**config.mk**
```make
export PLATFORM = ihp-sg13g2
export DESIGN_NAME = agu_pipe
export DESIGN_NICKNAME = d
export VERILOG_FILES = /design/src/rtl/agu_pipe.sv
export SDC_FILE = /design/constraint.sdc
export NUM_CORES = 1
export LEC_CHECK = 0
export BUFFER_PORTS_ARGS = -buffer_cell sg13g2_buf_2
export CAP_MARGIN = 0
export CORE_UTILIZATION = 55
export DETAILED_ROUTE_END_ITERATION = 10
export PLACE_DENSITY = 0.79
export SLEW_MARGIN = 20
export SYNTH_ARGS = -nofsm -noshare
export SYNTH_HDL_FRONTEND = slang
export SYNTH_SLANG_ARGS = --single-unit
```
**constraint.sdc**
```tcl
create_clock -name clk -period 7.9 [get_ports clk]
set_input_delay 1.58 -clock clk [delete_from_list [all_inputs] [get_ports clk]]
set_output_delay 1.58 -clock clk [all_outputs]
set_load 0.005 [all_outputs]
```
**src/rtl/agu_pipe.sv**
```systemverilog
// Pipelined segment:offset address generation unit with string-burst mode (op 6).
// Optional overflow flag output enabled by defining AGU_OVF_FLAG_EN.
module agu_pipe #(
    parameter int unsigned OFF_W     = 16,
    parameter int unsigned SEG_SHIFT = 4,
    parameter int unsigned ADDR_W    = 20,
    parameter int unsigned CNT_W     = 8
) (
    input  logic              clk,
    input  logic              rst,
    input  logic              in_valid,
    output logic              in_ready,
    input  logic [2:0]        op,
    input  logic [OFF_W-1:0]  relative,
    input  logic [OFF_W-1:0]  data_segment,
    input  logic [OFF_W-1:0]  data_ip,
    input  logic [OFF_W-1:0]  data_reg1,
    input  logic [OFF_W-1:0]  data_reg2,
    input  logic [CNT_W-1:0]  burst_len,
    input  logic              dir,
    input  logic              size,
    output logic              out_valid,
    input  logic              out_ready,
    output logic [ADDR_W-1:0] direction,
    output logic              out_last,
    output logic              busy
`ifdef AGU_OVF_FLAG_EN
    ,
    output logic              ovf
`endif
);

    localparam logic [2:0] OpBurst = 3'd6;

`ifdef AGU_OVF_FLAG_EN
    // Two extra bits hold the carries of a three-operand offset sum.
    localparam int unsigned OS_W = OFF_W + 2;
    localparam int unsigned SEG_W = OFF_W + SEG_SHIFT;
    localparam int unsigned PS_W = ((SEG_W > ADDR_W) ? SEG_W : ADDR_W) + 1;
`else
    localparam int unsigned OS_W = OFF_W;
    localparam int unsigned PS_W = ADDR_W;
`endif

    typedef enum logic [0:0] {StIdle, StBurst} state_e;

    state_e             state_q;
    logic               s1_valid_q;
    logic [OFF_W-1:0]   s1_seg_q;
    logic [OFF_W-1:0]   s1_off_q;
    logic               s1_last_q;
    logic [OFF_W-1:0]   b_seg_q;
    logic [OFF_W-1:0]   ptr_q;
    logic [CNT_W-1:0]   rem_q;
    logic               b_dec_q;
    logic               b_word_q;

    logic               out_adv;
    logic               s1_adv;
    logic               accept;
    logic               b_final;
    logic [OFF_W-1:0]   step;
    logic [OFF_W-1:0]   ptr_next;
    logic [OS_W-1:0]    off_sum;
    logic [PS_W-1:0]    phys_sum;

    // Each stage loads when empty or when its downstream stage is advancing.
    assign out_adv  = !out_valid || out_ready;
    assign s1_adv   = !s1_valid_q || out_adv;
    assign in_ready = !rst && (state_q == StIdle) && s1_adv;
    assign accept   = in_valid && in_ready;
    assign busy     = (state_q == StBurst) || s1_valid_q || out_valid;

    assign b_final  = (rem_q == CNT_W'(1));
    assign step     = b_word_q ? OFF_W'(2) : OFF_W'(1);
    assign ptr_next = b_dec_q ? (ptr_q - step) : (ptr_q + step);

    always_comb begin
        off_sum = '0;
        unique case (op)
            3'd0:    off_sum = OS_W'(data_ip);
            3'd1:    off_sum = OS_W'(relative);
            3'd2:    off_sum = OS_W'(data_reg1);
            3'd3:    off_sum = OS_W'(data_reg1) + OS_W'(relative);
            3'd4:    off_sum = OS_W'(data_reg1) + OS_W'(data_reg2);
            3'd5:    off_sum = OS_W'(data_reg1) + OS_W'(data_reg2) + OS_W'(relative);
            3'd6:    off_sum = '0;
            default: off_sum = OS_W'(data_reg1);
        endcase
    end

    // Wide enough to expose the carry out of ADDR_W when the flag is built in.
    assign phys_sum = (PS_W'(s1_seg_q) << SEG_SHIFT) + PS_W'(s1_off_q);

`ifdef AGU_OVF_FLAG_EN
    logic s1_ocarry_q;
`endif

    // Burst FSM and stage 1.
    always_ff @(posedge clk or posedge rst) begin
        if (rst) begin
            state_q    <= StIdle;
            s1_valid_q <= 1'b0;
            s1_seg_q   <= '0;
            s1_off_q   <= '0;
            s1_last_q  <= 1'b0;
            b_seg_q    <= '0;
            ptr_q      <= '0;
            rem_q      <= '0;
            b_dec_q    <= 1'b0;
            b_word_q   <= 1'b0;
`ifdef AGU_OVF_FLAG_EN
            s1_ocarry_q <= 1'b0;
`endif
        end else begin
            unique case (state_q)
                StIdle: begin
                    if (accept && (op == OpBurst)) begin
                        b_seg_q  <= data_segment;
                        ptr_q    <= data_reg1;
                        rem_q    <= (burst_len == '0) ? CNT_W'(1) : burst_len;
                        b_dec_q  <= dir;
                        b_word_q <= size;
                        state_q  <= StBurst;
                    end
                end
                StBurst: begin
                    if (s1_adv) begin
                        ptr_q <= ptr_next;
                        rem_q <= rem_q - CNT_W'(1);
                        if (b_final) begin
                            state_q <= StIdle;
                        end
                    end
                end
                default: state_q <= StIdle;
            endcase

            if (s1_adv) begin
                if (state_q == StBurst) begin
                    s1_valid_q <= 1'b1;
                    s1_seg_q   <= b_seg_q;
                    s1_off_q   <= ptr_q;
                    s1_last_q  <= b_final;
`ifdef AGU_OVF_FLAG_EN
                    s1_ocarry_q <= 1'b0;
`endif
                end else if (accept && (op != OpBurst)) begin
                    s1_valid_q <= 1'b1;
                    s1_seg_q   <= data_segment;
                    s1_off_q   <= off_sum[OFF_W-1:0];
                    s1_last_q  <= 1'b1;
`ifdef AGU_OVF_FLAG_EN
                    s1_ocarry_q <= |off_sum[OS_W-1:OFF_W];
`endif
                end else begin
                    s1_valid_q <= 1'b0;
                end
            end
        end
    end

    // Stage 2: output register, held while the consumer stalls.
    always_ff @(posedge clk or posedge rst) begin
        if (rst) begin
            out_valid <= 1'b0;
            direction <= '0;
            out_last  <= 1'b0;
`ifdef AGU_OVF_FLAG_EN
            ovf       <= 1'b0;
`endif
        end else if (out_adv) begin
            out_valid <= s1_valid_q;
            if (s1_valid_q) begin
                direction <= phys_sum[ADDR_W-1:0];
                out_last  <= s1_last_q;
`ifdef AGU_OVF_FLAG_EN
                ovf       <= s1_ocarry_q || (|phys_sum[PS_W-1:ADDR_W]);
`endif
            end
        end
    end

endmodule

```
**ihp-sg13g2_excerpts/config.mk**
```make
# Excerpt of ihp-sg13g2/config.mk
# A value set with ?= is a default, which the design's own settings replace.
export DONT_USE_CELLS += \
sg13g2_lgcp_1 \
sg13g2_sighold \
sg13g2_slgcp_1 \
sg13g2_dfrbp_2
export IO_PLACER_V ?= Metal2
export IO_PLACER_H ?= Metal3
export MIN_ROUTING_LAYER    ?= Metal2
export MAX_ROUTING_LAYER    ?= Metal5
```
**ihp-sg13g2_excerpts/tech.lef**
```lef
# Excerpt of ihp-sg13g2/lef/sg13g2_tech.lef
LAYER Metal1
  TYPE ROUTING ;
  DIRECTION HORIZONTAL ;
  PITCH 0.42 ;
  WIDTH 0.16 ;
END Metal1
LAYER Metal2
  TYPE ROUTING ;
  DIRECTION VERTICAL ;
  PITCH 0.48 ;
  WIDTH 0.20 ;
END Metal2
LAYER Metal3
  TYPE ROUTING ;
  DIRECTION HORIZONTAL ;
  PITCH 0.42 ;
  WIDTH 0.20 ;
END Metal3
LAYER Metal4
  TYPE ROUTING ;
  DIRECTION VERTICAL ;
  PITCH 0.48 ;
  WIDTH 0.20 ;
END Metal4
LAYER Metal5
  TYPE ROUTING ;
  DIRECTION HORIZONTAL ;
  PITCH 0.42 ;
  WIDTH 0.20 ;
END Metal5
# Excerpt of ihp-sg13g2/lef/sg13g2_stdcell.lef
SITE CoreSite
  CLASS CORE ;
  SIZE 0.48 BY 3.78 ;
END CoreSite
```
**ihp-sg13g2_excerpts/setRC.tcl**
```tcl
# Excerpt of ihp-sg13g2/setRC.tcl
# kohm/um and pF/um, for estimates until the routed wires are extracted.
set_layer_rc -layer Metal2 -resistance 2.53519E-03 -capacitance 1.69121E-04
set_layer_rc -layer Metal3 -resistance 1.54329E-03 -capacitance 1.82832E-04
set_layer_rc -layer Metal4 -resistance 6.31424E-04 -capacitance 1.66454E-04
set_layer_rc -layer Metal5 -resistance 6.84051E-04 -capacitance 8.57431E-05
set_wire_rc -signal -resistance 2.07259E-03 -capacitance 1.73072E-04
set_wire_rc -clock -resistance 2.48603E-03 -capacitance 1.44812E-04
```
**ihp-sg13g2_excerpts/cells.lib**
```liberty
/* Excerpt of the cell library that the flow read, with its values unchanged. It holds, for a
   selection of cell families, the type with the most total area after synthesis of run 1. Some
   cells of the worst setup path after layout of run 1 are included. Some of that path's arcs have
   their delay table, in full. Where several tables fit an arc's edges, the slowest sets its delay;
   tables that set no delay on this path are left out. Everything else is left out. */
/* ihp-sg13g2/lib/sg13g2_stdcell_typ_1p20V_25C.lib */
library (sg13g2_stdcell_typ_1p20V_25C) {
  delay_model : table_lookup;
  capacitive_load_unit (1,pf);
  leakage_power_unit : "1pW";
  time_unit : "1ns";
  voltage_unit : "1V";
  nom_temperature : 25;
  nom_voltage : 1.2;
  operating_conditions (sg13g2_stdcell_typ_1p20V_25C) {
    process : 1;
    temperature : 25;
    voltage : 1.2;
  }
  lu_table_template (TIMING_DELAY_7x7ds1) {
    variable_1 : input_net_transition;
    variable_2 : total_output_net_capacitance;
  }
  cell (sg13g2_a21oi_1) {
    area : 9.072;
    cell_leakage_power : 114.477;
    pin (Y) {
      direction : "output";
      function : "!((A1*A2)+B1)";
    }
    pin (A1) {
      direction : "input";
      capacitance : 0.00301392;
    }
    pin (A2) {
      direction : "input";
      capacitance : 0.00304949;
    }
    pin (B1) {
      direction : "input";
      capacitance : 0.00287829;
    }
  }
  cell (sg13g2_a221oi_1) {
    area : 14.5152;
    pin (Y) {
      direction : "output";
      function : "!((A1*A2)+(B1*B2)+C1)";
      timing () {
        related_pin : "A2";
        timing_sense : negative_unate;
        timing_type : combinational;
        when : "(A1 * B1 * !B2 * !C1)";
        cell_rise (TIMING_DELAY_7x7ds1) {
          index_1 ("0.0186, 0.0966, 0.174, 0.3294, 0.6408, 1.263, 2.5074");
          index_2 ("0.001, 0.0234, 0.039, 0.0648, 0.108, 0.18, 0.3");
          values ( \
            "0.118621, 0.318279, 0.455509, 0.682144, 1.06126, 1.69295, 2.74547", \
            "0.148888, 0.349803, 0.48724, 0.714417, 1.09371, 1.72585, 2.77782", \
            "0.16945, 0.373222, 0.510878, 0.738071, 1.11769, 1.74922, 2.80309", \
            "0.200227, 0.415539, 0.554807, 0.782205, 1.16219, 1.79458, 2.84683", \
            "0.241427, 0.486626, 0.633852, 0.867223, 1.24912, 1.88153, 2.93511", \
            "0.2868, 0.592015, 0.759565, 1.01333, 1.41199, 2.05194, 3.10514", \
            "0.339234, 0.742133, 0.949066, 1.24206, 1.68704, 2.36914, 3.44898" \
          );
        }
      }
    }
    pin (A1) {
      direction : "input";
      capacitance : 0.00296655;
    }
    pin (A2) {
      direction : "input";
      capacitance : 0.00300247;
    }
    pin (B1) {
      direction : "input";
      capacitance : 0.00292453;
    }
    pin (B2) {
      direction : "input";
      capacitance : 0.00302059;
    }
    pin (C1) {
      direction : "input";
      capacitance : 0.0028559;
    }
  }
  cell (sg13g2_dfrbpq_1) {
    area : 48.9888;
    cell_leakage_power : 510.516;
    pin (Q) {
      direction : "output";
      function : "IQ";
    }
    pin (CLK) {
      direction : "input";
      capacitance : 0.00276968;
    }
    pin (D) {
      direction : "input";
      capacitance : 0.00141962;
    }
    pin (RESET_B) {
      direction : "input";
      capacitance : 0.00508666;
    }
    ff (IQ,IQN) {
      clear : "RESET_B'";
      clocked_on : "CLK";
      next_state : "D";
    }
  }
  cell (sg13g2_mux2_1) {
    area : 18.144;
    cell_leakage_power : 246.339;
    pin (X) {
      direction : "output";
      function : "(!S*A0)+(S*A1)";
    }
    pin (A0) {
      direction : "input";
      capacitance : 0.00278055;
    }
    pin (A1) {
      direction : "input";
      capacitance : 0.00288461;
    }
    pin (S) {
      direction : "input";
      capacitance : 0.00505031;
    }
  }
  cell (sg13g2_nand2_1) {
    area : 7.2576;
    cell_leakage_power : 81.2456;
    pin (Y) {
      direction : "output";
      function : "!(A*B)";
    }
    pin (A) {
      direction : "input";
      capacitance : 0.00288593;
    }
    pin (B) {
      direction : "input";
      capacitance : 0.00297812;
    }
  }
  cell (sg13g2_o21ai_1) {
    area : 9.072;
    cell_leakage_power : 126.64;
    pin (Y) {
      direction : "output";
      function : "!((A1+A2)*B1)";
    }
    pin (A1) {
      direction : "input";
      capacitance : 0.00337155;
    }
    pin (A2) {
      direction : "input";
      capacitance : 0.0033406;
    }
    pin (B1) {
      direction : "input";
      capacitance : 0.00320963;
    }
  }
  cell (sg13g2_xor2_1) {
    area : 14.5152;
    pin (X) {
      direction : "output";
      function : "(A^B)";
      timing () {
        related_pin : "B";
        timing_sense : positive_unate;
        timing_type : combinational;
        when : "!A";
        cell_fall (TIMING_DELAY_7x7ds1) {
          index_1 ("0.0186, 0.0966, 0.174, 0.3294, 0.6408, 1.263, 2.5074");
          index_2 ("0.001, 0.0234, 0.039, 0.0648, 0.108, 0.18, 0.3");
          values ( \
            "0.0809645, 0.141876, 0.177067, 0.234528, 0.330408, 0.490294, 0.756544", \
            "0.112178, 0.174534, 0.210026, 0.267472, 0.363279, 0.522967, 0.78912", \
            "0.133433, 0.197358, 0.233275, 0.290774, 0.386687, 0.546587, 0.812502", \
            "0.163567, 0.230612, 0.266597, 0.324382, 0.420676, 0.5805, 0.846538", \
            "0.203263, 0.277128, 0.313833, 0.37142, 0.467291, 0.6271, 0.893498", \
            "0.253888, 0.337879, 0.376417, 0.43392, 0.530161, 0.689753, 0.955462", \
            "0.313236, 0.417072, 0.460775, 0.52154, 0.618794, 0.779204, 1.04564" \
          );
        }
      }
    }
    pin (A) {
      direction : "input";
      capacitance : 0.00574527;
    }
    pin (B) {
      direction : "input";
      capacitance : 0.00513561;
    }
  }
}
```
== Word-level counts from Yosys, hierarchy flattened ==
Index checks and enable logic that the tools add are counted.

* Output and inout port bits: 24
* Logic and storage cells: 71
* Input port bits: 97
* Flip-flop bits (word level): 99

* $add $sub $neg: 7
* Equal/unequal tests: 9
* Multiplexer cells: 22
* Reductions and logical operators: 19
* Bitwise gates (word level): 1

{| class="wikitable"
|+ Operator list
! operator !! number
|-
| $mux W16 || 7
|-
| $pmux W16 S6 || 1
|-
| $add A16 B16 Y16 || 3
|-
| $pmux W16 S2 || 1
|-
| $mux W8 || 3
|-
| $add A20 B16 Y20 || 1
|-
| $add A16 B2 Y16 || 1
|-
| $pmux W8 S2 || 1
|-
| $sub A16 B2 Y16 || 1
|-
| $eq A3 B3 Y1 const B || 3
|-
| $eq A8 B1 Y1 const B || 1
|-
| $logic_not A8 Y1 || 1
|-
| $reduce_and A2 Y1 || 4
|-
| $sub A8 B1 Y8 const B || 1
|-
| $mux W1 || 7
|-
| $logic_and A1 B1 Y1 || 5
|-
| $logic_or A1 B1 Y1 || 4
|-
| $ne A2 B1 Y1 const B || 2
|-
| $eq A3 B1 Y1 const B || 1
|-
| $eq A3 B2 Y1 const B || 1
|-
| $logic_not A1 Y1 || 3
|-
| $logic_not A3 Y1 || 1
|-
| $ne A3 B3 Y1 const B || 1
|-
| $mux W2 || 1
|-
| other kinds (3) || 3
|}

== Depth between registers and ports, before layout ==
Gate-level depths: netlist of run 1.

* Depth in word-level cells: 8
* Gate-level depth with buffers: 18
* Depth with buffers taken out: 14

== Worst setup path after synthesis of run 1 ==
No wires, ideal clock.

* Kind: input-to-reg
* From: in data_reg2[6]
* To: reg s1_off_q[13]
* Path buffers: 3
* Setup slack: 3774 ps
* Required time: 7762 ps
* Arrival time: 3988 ps
* Cell stages on the path: 17
* Library setup time: 138 ps
* Cells stage by stage: buf_1 nand2_1 and4_1 buf_1 o21ai_1 a221oi_1 buf_4 mux2_2 xor2_1 a221oi_1 a21oi_2 nor3_2 nand4_1 a221oi_1 xnor2_1 nand2_1 a221oi_1

* Longest elaborated chain between the ends: 5

{| class="wikitable"
|+ RTL lines
! element !! RTL line !! text
|-
| start, declared || 18 || <nowiki>input logic [OFF_W-1:0] data_reg2,</nowiki>
|-
| $add A16 B16 Y16 (*) || 85, 86 ||
|-
| $add A16 B16 Y16 || 86 || <nowiki>3'd5: off_sum = OS_W'(data_reg1) + OS_W'(data_reg2) + OS_W'(relative);</nowiki>
|-
| $pmux W16 S6 (*) || 80 || <nowiki>unique case (op)</nowiki>
|-
| $mux W16 (*) || 148 || <nowiki>end else if (accept && (op != OpBurst)) begin</nowiki>
|-
| $mux W16 (*) || 140 || <nowiki>if (state_q == StBurst) begin</nowiki>
|-
| end signal, assigned || 143 || <nowiki>s1_off_q <= ptr_q;</nowiki>
|-
| end signal, assigned || 151 || <nowiki>s1_off_q <= off_sum[OFF_W-1:0];</nowiki>
|-
| end, declared || 50 || <nowiki>logic [OFF_W-1:0] s1_off_q;</nowiki>
|}

Every way passes the cells marked *; elsewhere a longest branch is shown, timed or not. The select of a mux whose other input is x is not followed.
A chain may end at the register's enable or synchronous reset.

== Final worst setup path of run 1 ==
* From: in data_reg2[2]
* To: reg s1_off_q[13]

Same word-level chain as after synthesis.

== The excerpt's cells in the synthesized netlist of run 1 ==
{| class="wikitable"
|+ Cells by type
! cell type !! number !! total area (um^2)
|-
| dfrbpq_1 || 99 || 4849.9
|-
| o21ai_1 || 167 || 1515.0
|-
| nand2_1 || 130 || 943.5
|-
| mux2_1 || 49 || 889.1
|-
| a21oi_1 || 96 || 870.9
|-
| a221oi_1 || 27 || 391.9
|-
| xor2_1 || 20 || 290.3
|-
| types not in the excerpt (28) || 552 || 5333.5
|-
| total || 1140 || 15084.1
|}

== Cell delays on the worst setup path of the routed design of run 1 ==
Extracted parasitics: loads include the wires, and delays are computed at the effective capacitance, not at the whole load.

* Kind: input-to-reg
* Input arrival: 1.5800 ns

{| class="wikitable"
|+ Arcs
! cell type !! arc !! edges !! wire delay to the input (ns) !! slew at the input (ns) !! fanout !! output load (pF) !! arc delay (ns)
|-
| buf_2 || A to X || fall to fall || 0.0000 || 0.0001 || 7 || 0.0306 || 0.0916
|-
| nor2_1 || B to Y || fall to rise || 0.0005 || 0.0583 || 5 || 0.0198 || 0.1634
|-
| a221oi_1 || C1 to Y || rise to fall || 0.0001 || 0.1789 || 3 || 0.0226 || 0.1561
|-
| a21o_2 || A1 to X || fall to fall || 0.0006 || 0.1761 || 3 || 0.0140 || 0.1923
|-
| a221oi_1 || B2 to Y || fall to rise || 0.0002 || 0.0464 || 5 || 0.0268 || 0.3474
|-
| mux2_2 || S to X || rise to fall || 0.0004 || 0.3861 || 2 || 0.0121 || 0.2724
|-
| xor2_1 || B to X || fall to fall || 0.0001 || 0.0506 || 6 || 0.0246 || 0.1578
|-
| a221oi_1 || A2 to Y || fall to rise || 0.0002 || 0.1666 || 2 || 0.0131 || 0.2774
|-
| a21oi_2 || A2 to Y || rise to fall || 0.0002 || 0.2256 || 2 || 0.0099 || 0.1201
|-
| nor3_2 || A to Y || fall to rise || 0.0000 || 0.1132 || 1 || 0.0038 || 0.1109
|-
| nand4_1 || D to Y || rise to fall || 0.0000 || 0.0708 || 4 || 0.0199 || 0.2519
|-
| a221oi_1 || B2 to Y || fall to rise || 0.0001 || 0.2476 || 2 || 0.0131 || 0.2896
|-
| xnor2_1 || A to Y || rise to rise || 0.0002 || 0.2371 || 1 || 0.0043 || 0.1481
|-
| nand2_1 || B to Y || rise to fall || 0.0000 || 0.0872 || 1 || 0.0048 || 0.0743
|-
| a221oi_1 || B2 to Y || fall to rise || 0.0000 || 0.0615 || 1 || 0.0018 || 0.1304
|}

* Arrival time: 4.3666 ns
* Required time: 8.0662 ns
* Setup slack: 3.6996 ns

==> results.json, run 1 <==
{
  "r2r-start": "b_dec_q",
  "drc": 0,
  "core-area_um2": 26800,
  "period_share_pct": 53.2,
  "fmax_ghz": 0.238,
  "cpMaxStageDelayCell": "a221oi_1",
  "grt_usage_pct": 10.3,
  "die_x_um": 201,
  "finalCriticalPeriod_ps": 4200,
  "ys_seq_area_share_pct": 32.2,
  "ioPinCount": 121,
  "cp_common_cell": "a221oi_1",
  "cts_resized": 0,
  "antenna_found_initial": 0,
  "yosys_warnings": 1,
  "worstPathMaxFanout": 7,
  "globalRoute.totalOverflow": 0,
  "ys_seq_elements": 99,
  "post-cts-setup-buffers": 0,
  "final_common_cell": "o21ai_1",
  "firstDrtPassIters": 4,
  "cts_tree": "built",
  "crit_required_ps": 8070,
  "clkSlewWorstSetupHoldPaths_ps": 30,
  "clkLatencyLatePin_ps": 300,
  "swShare_pct": 26.6,
  "initial_utilization_pct": 56.2,
  "fin_nets": 1368,
  "fill_cells": 1477,
  "drive_gt1_share_pct": 11.2,
  "arrival_ps": 4370,
  "vias": 8303,
  "crit_path_cell_trace": "buf_2 > nor2_1 > a221oi_1 > a21o_2 > a221oi_1 > mux2_2 > xor2_1 > a221oi_1 > a21oi_2 > nor3_2 > nand4_1 > a221oi_1 > xnor2_1 > nand2_1 > a221oi_1",
  "wl_per_cell_um": 24.4,
  "drv_fanout": 1,
  "cts_sinks": 99,
  "ctsHtreeMaxLevel": 4,
  "fin_setup_tns_ps": 0,
  "yosysUniqueCellTypes": 35,
  "rows": 43,
  "skew_ps": 20.5,
  "holdCritPathClass": "reg -> reg",
  "p_comb_share_pct": 26.3,
  "wl_um": 31300,
  "setup_viol": 0,
  "synth.avg_cell_area_um2": 13.2,
  "p_int_mw": 1.44,
  "hold_viol": 0,
  "worst_setup_path_start_kind": "input pin",
  "layout_common_cells": "o21ai_1 (167), nand2_1 (130), buf_2 (120)",
  "syn_nets": 1237,
  "final_antenna_net_count": 0,
  "switchingPower_mw": 0.524,
  "synth_area_um2": 15100,
  "slew_headroom_pct": 80.9,
  "diodes": 0,
  "die_h_um": 201,
  "failed_checks": "max-fanout violations",
  "hold-worst-slack_ps": 280,
  "leakagePower_nw": 712,
  "avgViaCountPerCell": 6.48,
  "cts_buffers": 17,
  "power_frac_clock_pct": 23.3,
  "max_stage_delay_ps": 350,
  "critical_path_class": "in -> reg",
  "grt_first_pass_wirelength_um": 49600,
  "worst_slew_pin_slew_ps": 478,
  "crit_path_start": "data_reg2[2]",
  "grt_pass1_vias": 8045,
  "io_buffers": 120,
  "clock-root-buffer": "buf_8",
  "synth_ff_type": "dfrbpq_1",
  "dp_hpwl_um": 25500,
  "critPathCaptureType": "flop",
  "taps": 0,
  "syn_inst": 1140,
  "clockBufferDepth": 2,
  "p_per_area_nw_per_um2": 117,
  "rsz0062_at_grt": "false",
  "syn2layout_area_growth_pct": 11.5,
  "status": "finished, violations left",
  "gp_congestion": 0.525,
  "drt_iter0_drc": 445,
  "hp-start": "direction[4]",
  "ir_drop_mv": 2.95,
  "final-max-slew-violation-count": 0,
  "power_frac_seq_pct": 50.4,
  "grt_start_max_net_pins": 17,
  "drv_cap": 0,
  "hold_buffers": 0,
  "die_area_um2": 40200
}
==> routing by layer <==
metal	track usage, %	up-vias	wire length (um)
Metal1	-	4313	-
Metal2	25.4	3733	15800
Metal3	16.4	254	14100
Metal4	0.311	3	1410
Metal5	0	-	20
==> through the flow <==
step / cells / total power [mW] / setup slack [ps] / cell area (um^2) / util [%]
final: 1282 / 1.97 / 3700 / 16800 / 62.6
after global routing: 1282 / 2.07 / 3460 / 16800 / 62.6
after CTS: 1282 / 1.97 / 3740 / 16800 / 62.6
after detailed placement: 1252 / 1.51 / 3430 / 16000 / 59.6
after global placement: 1252 / 1.49 / 3550 / 16000 / 59.6
after floorplan: 1140 / 1.36 / 3770 / 15100 / -
==> logic make-up (layout without fill, tap and decap cells) <==
logic type / after synthesis / count (layout) / synth area share [%]
buffers and inverters: 156 / 298 / 7.66
multiplexers: 50 / 50 / 6.03
AND/OR/NAND/NOR: 425 / 425 / 24.9
flip-flops: 99 / 99 / 32.2
XOR/XNOR: 79 / 79 / 7.60
AO/OA/AOI/OAI: 331 / 331 / 21.6
==> registers in the layout, indices dropped and copies added, names as in the netlist, 8 cells and up <==
signal,flops
b_seg_q,16
direction,20
ptr_q,16
rem_q,8
s1_off_q,16
s1_seg_q,16
==> power by group through the flow <==
| stage | Clock [mW] | Sequential [mW] | Combinational [mW] |
|---|---|---|---|
| floorplan | 0 | 0.968 | 0.392 |
| detailed placement | 0 | 0.998 | 0.512 |
| global placement | 0 | 0.994 | 0.498 |
| finish | 0.458 | 0.992 | 0.518 |
| CTS | 0.464 | 0.993 | 0.515 |
| global route | 0.482 | 1.01 | 0.579 |
==> synthesized netlist by cell type, drive strengths merged (33+ instances only) <==
cell    instances  area (um^2)
buf           101          856
a21oi          98          900
xnor2          59          856
mux2           50          909
inv            55          299
o21ai         167         1520
nand2         131          954
nor3           33          307
nand3          40          363
and2           38          345
dfrbpq         99         4850
nor2           55          399
==> worst max-delay path: cells and delay by family <==
family / cells / cell delay, ps
mux: 1 / 270
xor+xnor: 2 / 310
simple gates: 4 / 590
buf+inv: 1 / 90
compound gates: 7 / 1520
==> path summary, 6_finish.rpt <==
path	end	slack, ps	depth (start not counted)
max reg2reg	ptr_q[15]	5370	15
max in group asynchronous	direction[13]	5410	6
min in group asynchronous	b_word_q	1590	2
max	s1_off_q[13]	3700	15
min reg2reg	direction[4]	280	2
min	direction[4]	280	2
==> area by class of cell <==
class                      instances  area, um^2  share of cell area (%)
clock inverter                    13        70.8                   0.421
multi-input combinational        885        9080                    54.0
sequential                        99        4850                    28.8
clock buffer                      17         749                    4.46
timing repair buffer             213        1760                    10.5
inverter                          55         299                    1.78
Note: power is estimated with default switching activity, not from simulation.
==> run 2, diff against run 1 <==
Clock period 7.9 ns to 3.95 ns, I/O delays scaled along.
==> run 2 against run 1 <==
  * The run still ends with max-fanout violations unresolved
  * Combinational power increased by 100%
  * Utilization unchanged
  * Die area unchanged
  * Wire length increased by 0.12%
  * Sequential share of layout area unchanged
  * Clock skew decreased by 13 ps
  * Power increased by 100%
  * Non-clock buffer count unchanged
  * Critical path type unchanged
  * Highest routed layer is now Metal4
==> results.json, run 2 (same netlist as run 1, synthesis figures left out) <==
{
  "wl_per_cell_um": 24.4,
  "antenna_found_initial": 0,
  "final_area_um2": 16800,
  "clockBufferDepth": 2,
  "avgViaCountPerCell": 6.47,
  "fin_util_pct": 62.6,
  "taps": 0,
  "hold_viol": 0,
  "rsz0062_at_grt": "false",
  "crit_required_ps": 4110,
  "die_area_um2": 40200,
  "die_x_um": 201,
  "diodes": 0,
  "vias": 8298,
  "regMostFlops": "direction",
  "grt_first_pass_wirelength_um": 50200,
  "drive_gt1_share_pct": 11.2,
  "worst_setup_path_start_kind": "input pin",
  "skew_ps": 7.83,
  "period_share_pct": 85.9,
  "critical_path_class": "in -> reg",
  "wl_metal2_um": 16000,
  "ioPinCount": 121,
  "drt_iter0_drc": 483,
  "clkLatencyLatePin_ps": 300,
  "clkSlewWorstSetupHoldPaths_ps": 30,
  "rows": 43,
  "status": "finished, violations left",
  "hold_buffers": 0,
  "max_stage_delay_ps": 350,
  "crit_path_cell_trace": "buf_2 > a21oi_1 > a221oi_1 > a21o_2 > a221oi_1 > buf_1 > nor2_1 > a221oi_1 > a21oi_1 > and3_1 > o21ai_1 > nand4_1 > a221oi_1 > xnor2_1 > nand2_1 > a221oi_1",
  "die_h_um": 201,
  "largest_register_ffs": 20,
  "drv_cap": 0,
  "layout_common_cells": "o21ai_1 (167), nand2_1 (130), buf_2 (120)",
  "power_frac_clock_pct": 23.3,
  "metal3_length_um": 14200,
  "dp_hpwl_um": 25400,
  "syn2layout_area_growth_pct": 11.5,
  "cts_resized": 0,
  "final-max-slew-violation-count": 0,
  "p_comb_share_pct": 26.3,
  "hold-worst-slack_ps": 281,
  "arrival_ps": 3550,
  "top_layer": "Metal4",
  "cts_sinks": 99,
  "critPathCaptureType": "flop",
  "power_frac_seq_pct": 50.4,
  "final_common_cell": "o21ai_1",
  "core-area_um2": 26800,
  "initial_utilization_pct": 56.2,
  "switchingPower_mw": 1.05,
  "drc": 0,
  "place_area_um2": 16000,
  "io_buffers": 120,
  "gp_congestion": 0.528,
  "reg2reg_depth": 14,
  "fmax_ghz": 0.295,
  "grt_start_max_net_pins": 17,
  "fin_nets": 1368,
  "slew_headroom_pct": 84.8,
  "worst_slew_pin_slew_ps": 380,
  "ctsHtreeMaxLevel": 4,
  "globalRoute.totalOverflow": 0,
  "wl_um": 31300,
  "min_path_cells": 2,
  "clock-root-buffer": "buf_8",
  "final_antenna_net_count": 0,
  "fin_setup_tns_ps": 0,
  "cp_common_cell": "a221oi_1",
  "failed_checks": "max-fanout violations",
  "grt_usage_pct": 10.4,
  "cts_tree": "built",
  "setup_viol": 0,
  "p_int_mw": 2.89,
  "drv_fanout": 1,
  "leakagePower_nw": 712,
  "holdCritPathClass": "reg -> reg",
  "cts_buffers": 17,
  "ir_drop_mv": 5.98,
  "finalCriticalPeriod_ps": 3390,
  "wl_metal4_um": 1160,
  "worstPathMaxFanout": 8,
  "p_per_area_nw_per_um2": 234,
  "firstDrtPassIters": 4,
  "grt_pass1_vias": 8201,
  "swShare_pct": 26.7,
  "cpMaxStageDelayCell": "a221oi_1",
  "post-cts-setup-buffers": 0
}
[run 2: cell counts in the layout (fill, tap and decap cells not counted)]
Identical to the previous run, type by type.
[run 2: path summary, 6_finish.rpt]
kind / startpoint / endpoint / slack [ps]
max in group asynchronous: rst / direction[12] / 2300
max: data_reg1[0] / s1_off_q[13] / 560
min in group asynchronous: rst / b_word_q / 840
min: direction[17] / direction[17] / 280
max reg2reg: s1_seg_q[0] / direction[19] / 1460
min reg2reg: direction[17] / direction[17] / 280
[run 2: layer usage]
| layer | global-route usage [%] | vias up |
|---|---|---|
| Metal5 | 0 | - |
| Metal4 | 0.166 | 0 |
| Metal3 | 16.5 | 235 |
| Metal2 | 26.0 | 3750 |
| Metal1 | - | 4313 |
[run 2: power by group through the flow]
stage | Sequential (mW) | Clock, mW | Combinational [mW]
after floorplan | 1.94 | 0 | 0.783
after global placement | 1.99 | 0 | 0.997
after detailed placement | 2.00 | 0 | 1.02
after CTS | 1.99 | 0.928 | 1.03
after global routing | 2.02 | 0.968 | 1.16
final | 1.99 | 0.916 | 1.04
[run 2: critical path, delay by kind of cell]
kind / cells / cell delay [ps]
buf+inv: 2 / 340
compound gates: 9 / 1780
simple gates: 4 / 520
xor+xnor: 1 / 140
[run 2: metrics by stage]
| step | std cells | power (mW) | setup slack [ps] |
|---|---|---|---|
| floorplan | 1140 | 2.72 | 614 |
| global route | 1282 | 4.15 | 229 |
| global placement | 1252 | 2.98 | 426 |
| CTS | 1282 | 3.95 | 600 |
| detailed placement | 1252 | 3.02 | 285 |
| finish | 1282 | 3.94 | 556 |
[run 2: final cells by class]
cell class,instances,area [um^2]
clock buffers,17,749
clock inverters,13,70.8
fillers,1477,10000
multi-input cells,885,9080
repair buffers,213,1760
inverters,55,299
flip-flops and latches,99,4850
==> run 3, diff against run 2 <==
Settings changed: REMOVE_ABC_BUFFERS set to 1.
==> run 3 against run 2 <==
  * The flow still finishes with violations (max-fanout violations)
  * Utilization hardly changed
  * Power is essentially flat
  * Cell area is essentially flat
  * Critical path depth increased by 1
  * First-iteration DRC count up 15%
  * Global-route usage is 0.16 points lower
  * Hold slack worse by 3.1 ps
  * Sequential power about the same
  * Die area is the same
  * Via count is 0.14% lower
  * Combinational power barely moved
==> results.json, run 3 (same netlist as run 1, synthesis figures left out) <==
{
  "status": "finished, violations left",
  "failed_checks": "max-fanout violations",
  "ioPinCount": 121,
  "wl_per_cell_um": 24.1,
  "rsz0062_at_grt": "false",
  "final-max-slew-violation-count": 0,
  "die_h_um": 201,
  "period_share_pct": 84.7,
  "ctsHtreeMaxLevel": 4,
  "crit_required_ps": 4110,
  "hold_buffers": 0,
  "taps": 0,
  "fmax_ghz": 0.299,
  "wl_metal4_um": 1260,
  "firstDrtPassIters": 4,
  "dp_hpwl_um": 25200,
  "worstPathMaxFanout": 7,
  "die_area_um2": 40200,
  "cts_resized": 0,
  "final_antenna_net_count": 0,
  "drive_gt1_share_pct": 11.1,
  "holdCritPathClass": "reg -> reg",
  "setup_viol": 0,
  "pre_cts_ws_ps": 338,
  "drt_iter0_drc": 555,
  "metal3_length_um": 13900,
  "final_common_cell": "o21ai_1",
  "ir_drop_mv": 6.57,
  "max_stage_delay_ps": 300,
  "globalRoute.totalOverflow": 0,
  "cts_buffers": 17,
  "diodes": 0,
  "grt_first_pass_wirelength_um": 49500,
  "die_x_um": 201,
  "drc": 0,
  "total_power_mw": 3.94,
  "core-area_um2": 26800,
  "cp_common_cell": "a221oi_1",
  "finalCriticalPeriod_ps": 3350,
  "grt_pass1_vias": 8107,
  "vias": 8286,
  "leakagePower_nw": 720,
  "regMostFlops": "direction",
  "avgViaCountPerCell": 6.46,
  "critPathCaptureType": "flop",
  "critical_path_class": "in -> reg",
  "gp_congestion": 0.530,
  "syn2layout_area_growth_pct": 11.5,
  "worst_setup_path_start_kind": "input pin",
  "clockBufferDepth": 2,
  "clkLatencyLatePin_ps": 300,
  "slew_headroom_pct": 82.6,
  "clkSlewWorstSetupHoldPaths_ps": 30,
  "skew_ps": 9.27,
  "cts_sinks": 99,
  "fin_util_pct": 62.7,
  "worst_slew_pin_slew_ps": 437,
  "clock-root-buffer": "buf_8",
  "fin_ws_ps": 603,
  "initial_utilization_pct": 56.2,
  "drv_cap": 0,
  "wl_metal2_um": 15800,
  "cpMaxStageDelayCell": "a221oi_1",
  "grt_start_max_net_pins": 17,
  "drv_fanout": 1,
  "rows": 43,
  "antenna_found_initial": 0,
  "fin_cells": 1283,
  "fin_nets": 1369,
  "io_buffers": 120,
  "hold_viol": 0,
  "grt_usage_pct": 10.3,
  "largest_register_ffs": 20,
  "wl_um": 31000,
  "cts_tree": "built",
  "p_per_area_nw_per_um2": 234,
  "dp_cells": 1253,
  "post-cts-setup-buffers": 0,
  "layout_common_cells": "o21ai_1 (167), nand2_1 (130), buf_2 (120)",
  "hold-worst-slack_ps": 278,
  "arrival_ps": 3510,
  "crit_path_cell_trace": "buf_2 > nand3_1 > a221oi_1 > a21o_2 > a221oi_1 > buf_1 > buf_1 > o21ai_1 > nand3_1 > nor3_1 > xor2_1 > nor4_1 > nand4_1 > a221oi_1 > xnor2_1 > nand2_1 > a221oi_1"
}
[run 3: final timing paths]
kind | depth (start not counted) | endpoint | slack [ps] | from
max reg2reg | 15 | ptr_q[15] | 1440 | b_dec_q
min in group asynchronous | 2 | ptr_q[1] | 850 | rst
min | 2 | direction[6] | 280 | direction[6]
min reg2reg | 2 | direction[6] | 280 | direction[6]
max | 17 | s1_off_q[13] | 600 | data_reg1[0]
max in group asynchronous | 6 | out_last | 2190 | rst
[run 3: power by group]
group          total (mW)  switching, mW  internal (mW)
clock               0.920          0.304          0.616
combinational        1.03          0.563          0.467
sequential           1.99          0.181           1.80
[run 3: metal layers]
metal,share of wire [%],global-route usage (%),vias up
Metal1,-,-,4327
Metal2,51,25.9,3723
Metal3,45,16.0,236
Metal4,4.1,0.200,0
Metal5,0,0,-
[run 3: critical path: cells and delay by family]
| kind | cells | cell delay [ps] |
|---|---|---|
| xor+xnor | 2 | 250 |
| compound gates | 6 | 1190 |
| buf+inv | 3 | 370 |
| simple gates | 6 | 910 |
[run 3: layout make-up]
| class | instances | area [um^2] |
|---|---|---|
| Clock inverter | 13 | 70.8 |
| Fill cell | 1450 | 10000 |
| Timing Repair Buffer | 214 | 1770 |
| Clock buffer | 17 | 749 |
| Sequential cell | 99 | 4850 |
| Multi-Input combinational cell | 885 | 9080 |
| Inverter | 55 | 299 |
[run 3: per-stage QoR]
stage | area, um^2 | TNS, ps
4_1_cts | 16800 | 0
2_1_floorplan | 14200 | -269
5_1_grt | 16800 | 0
3_5_place_dp | 16000 | 0
6_report | 16800 | 0
3_3_place_gp | 16000 | 0
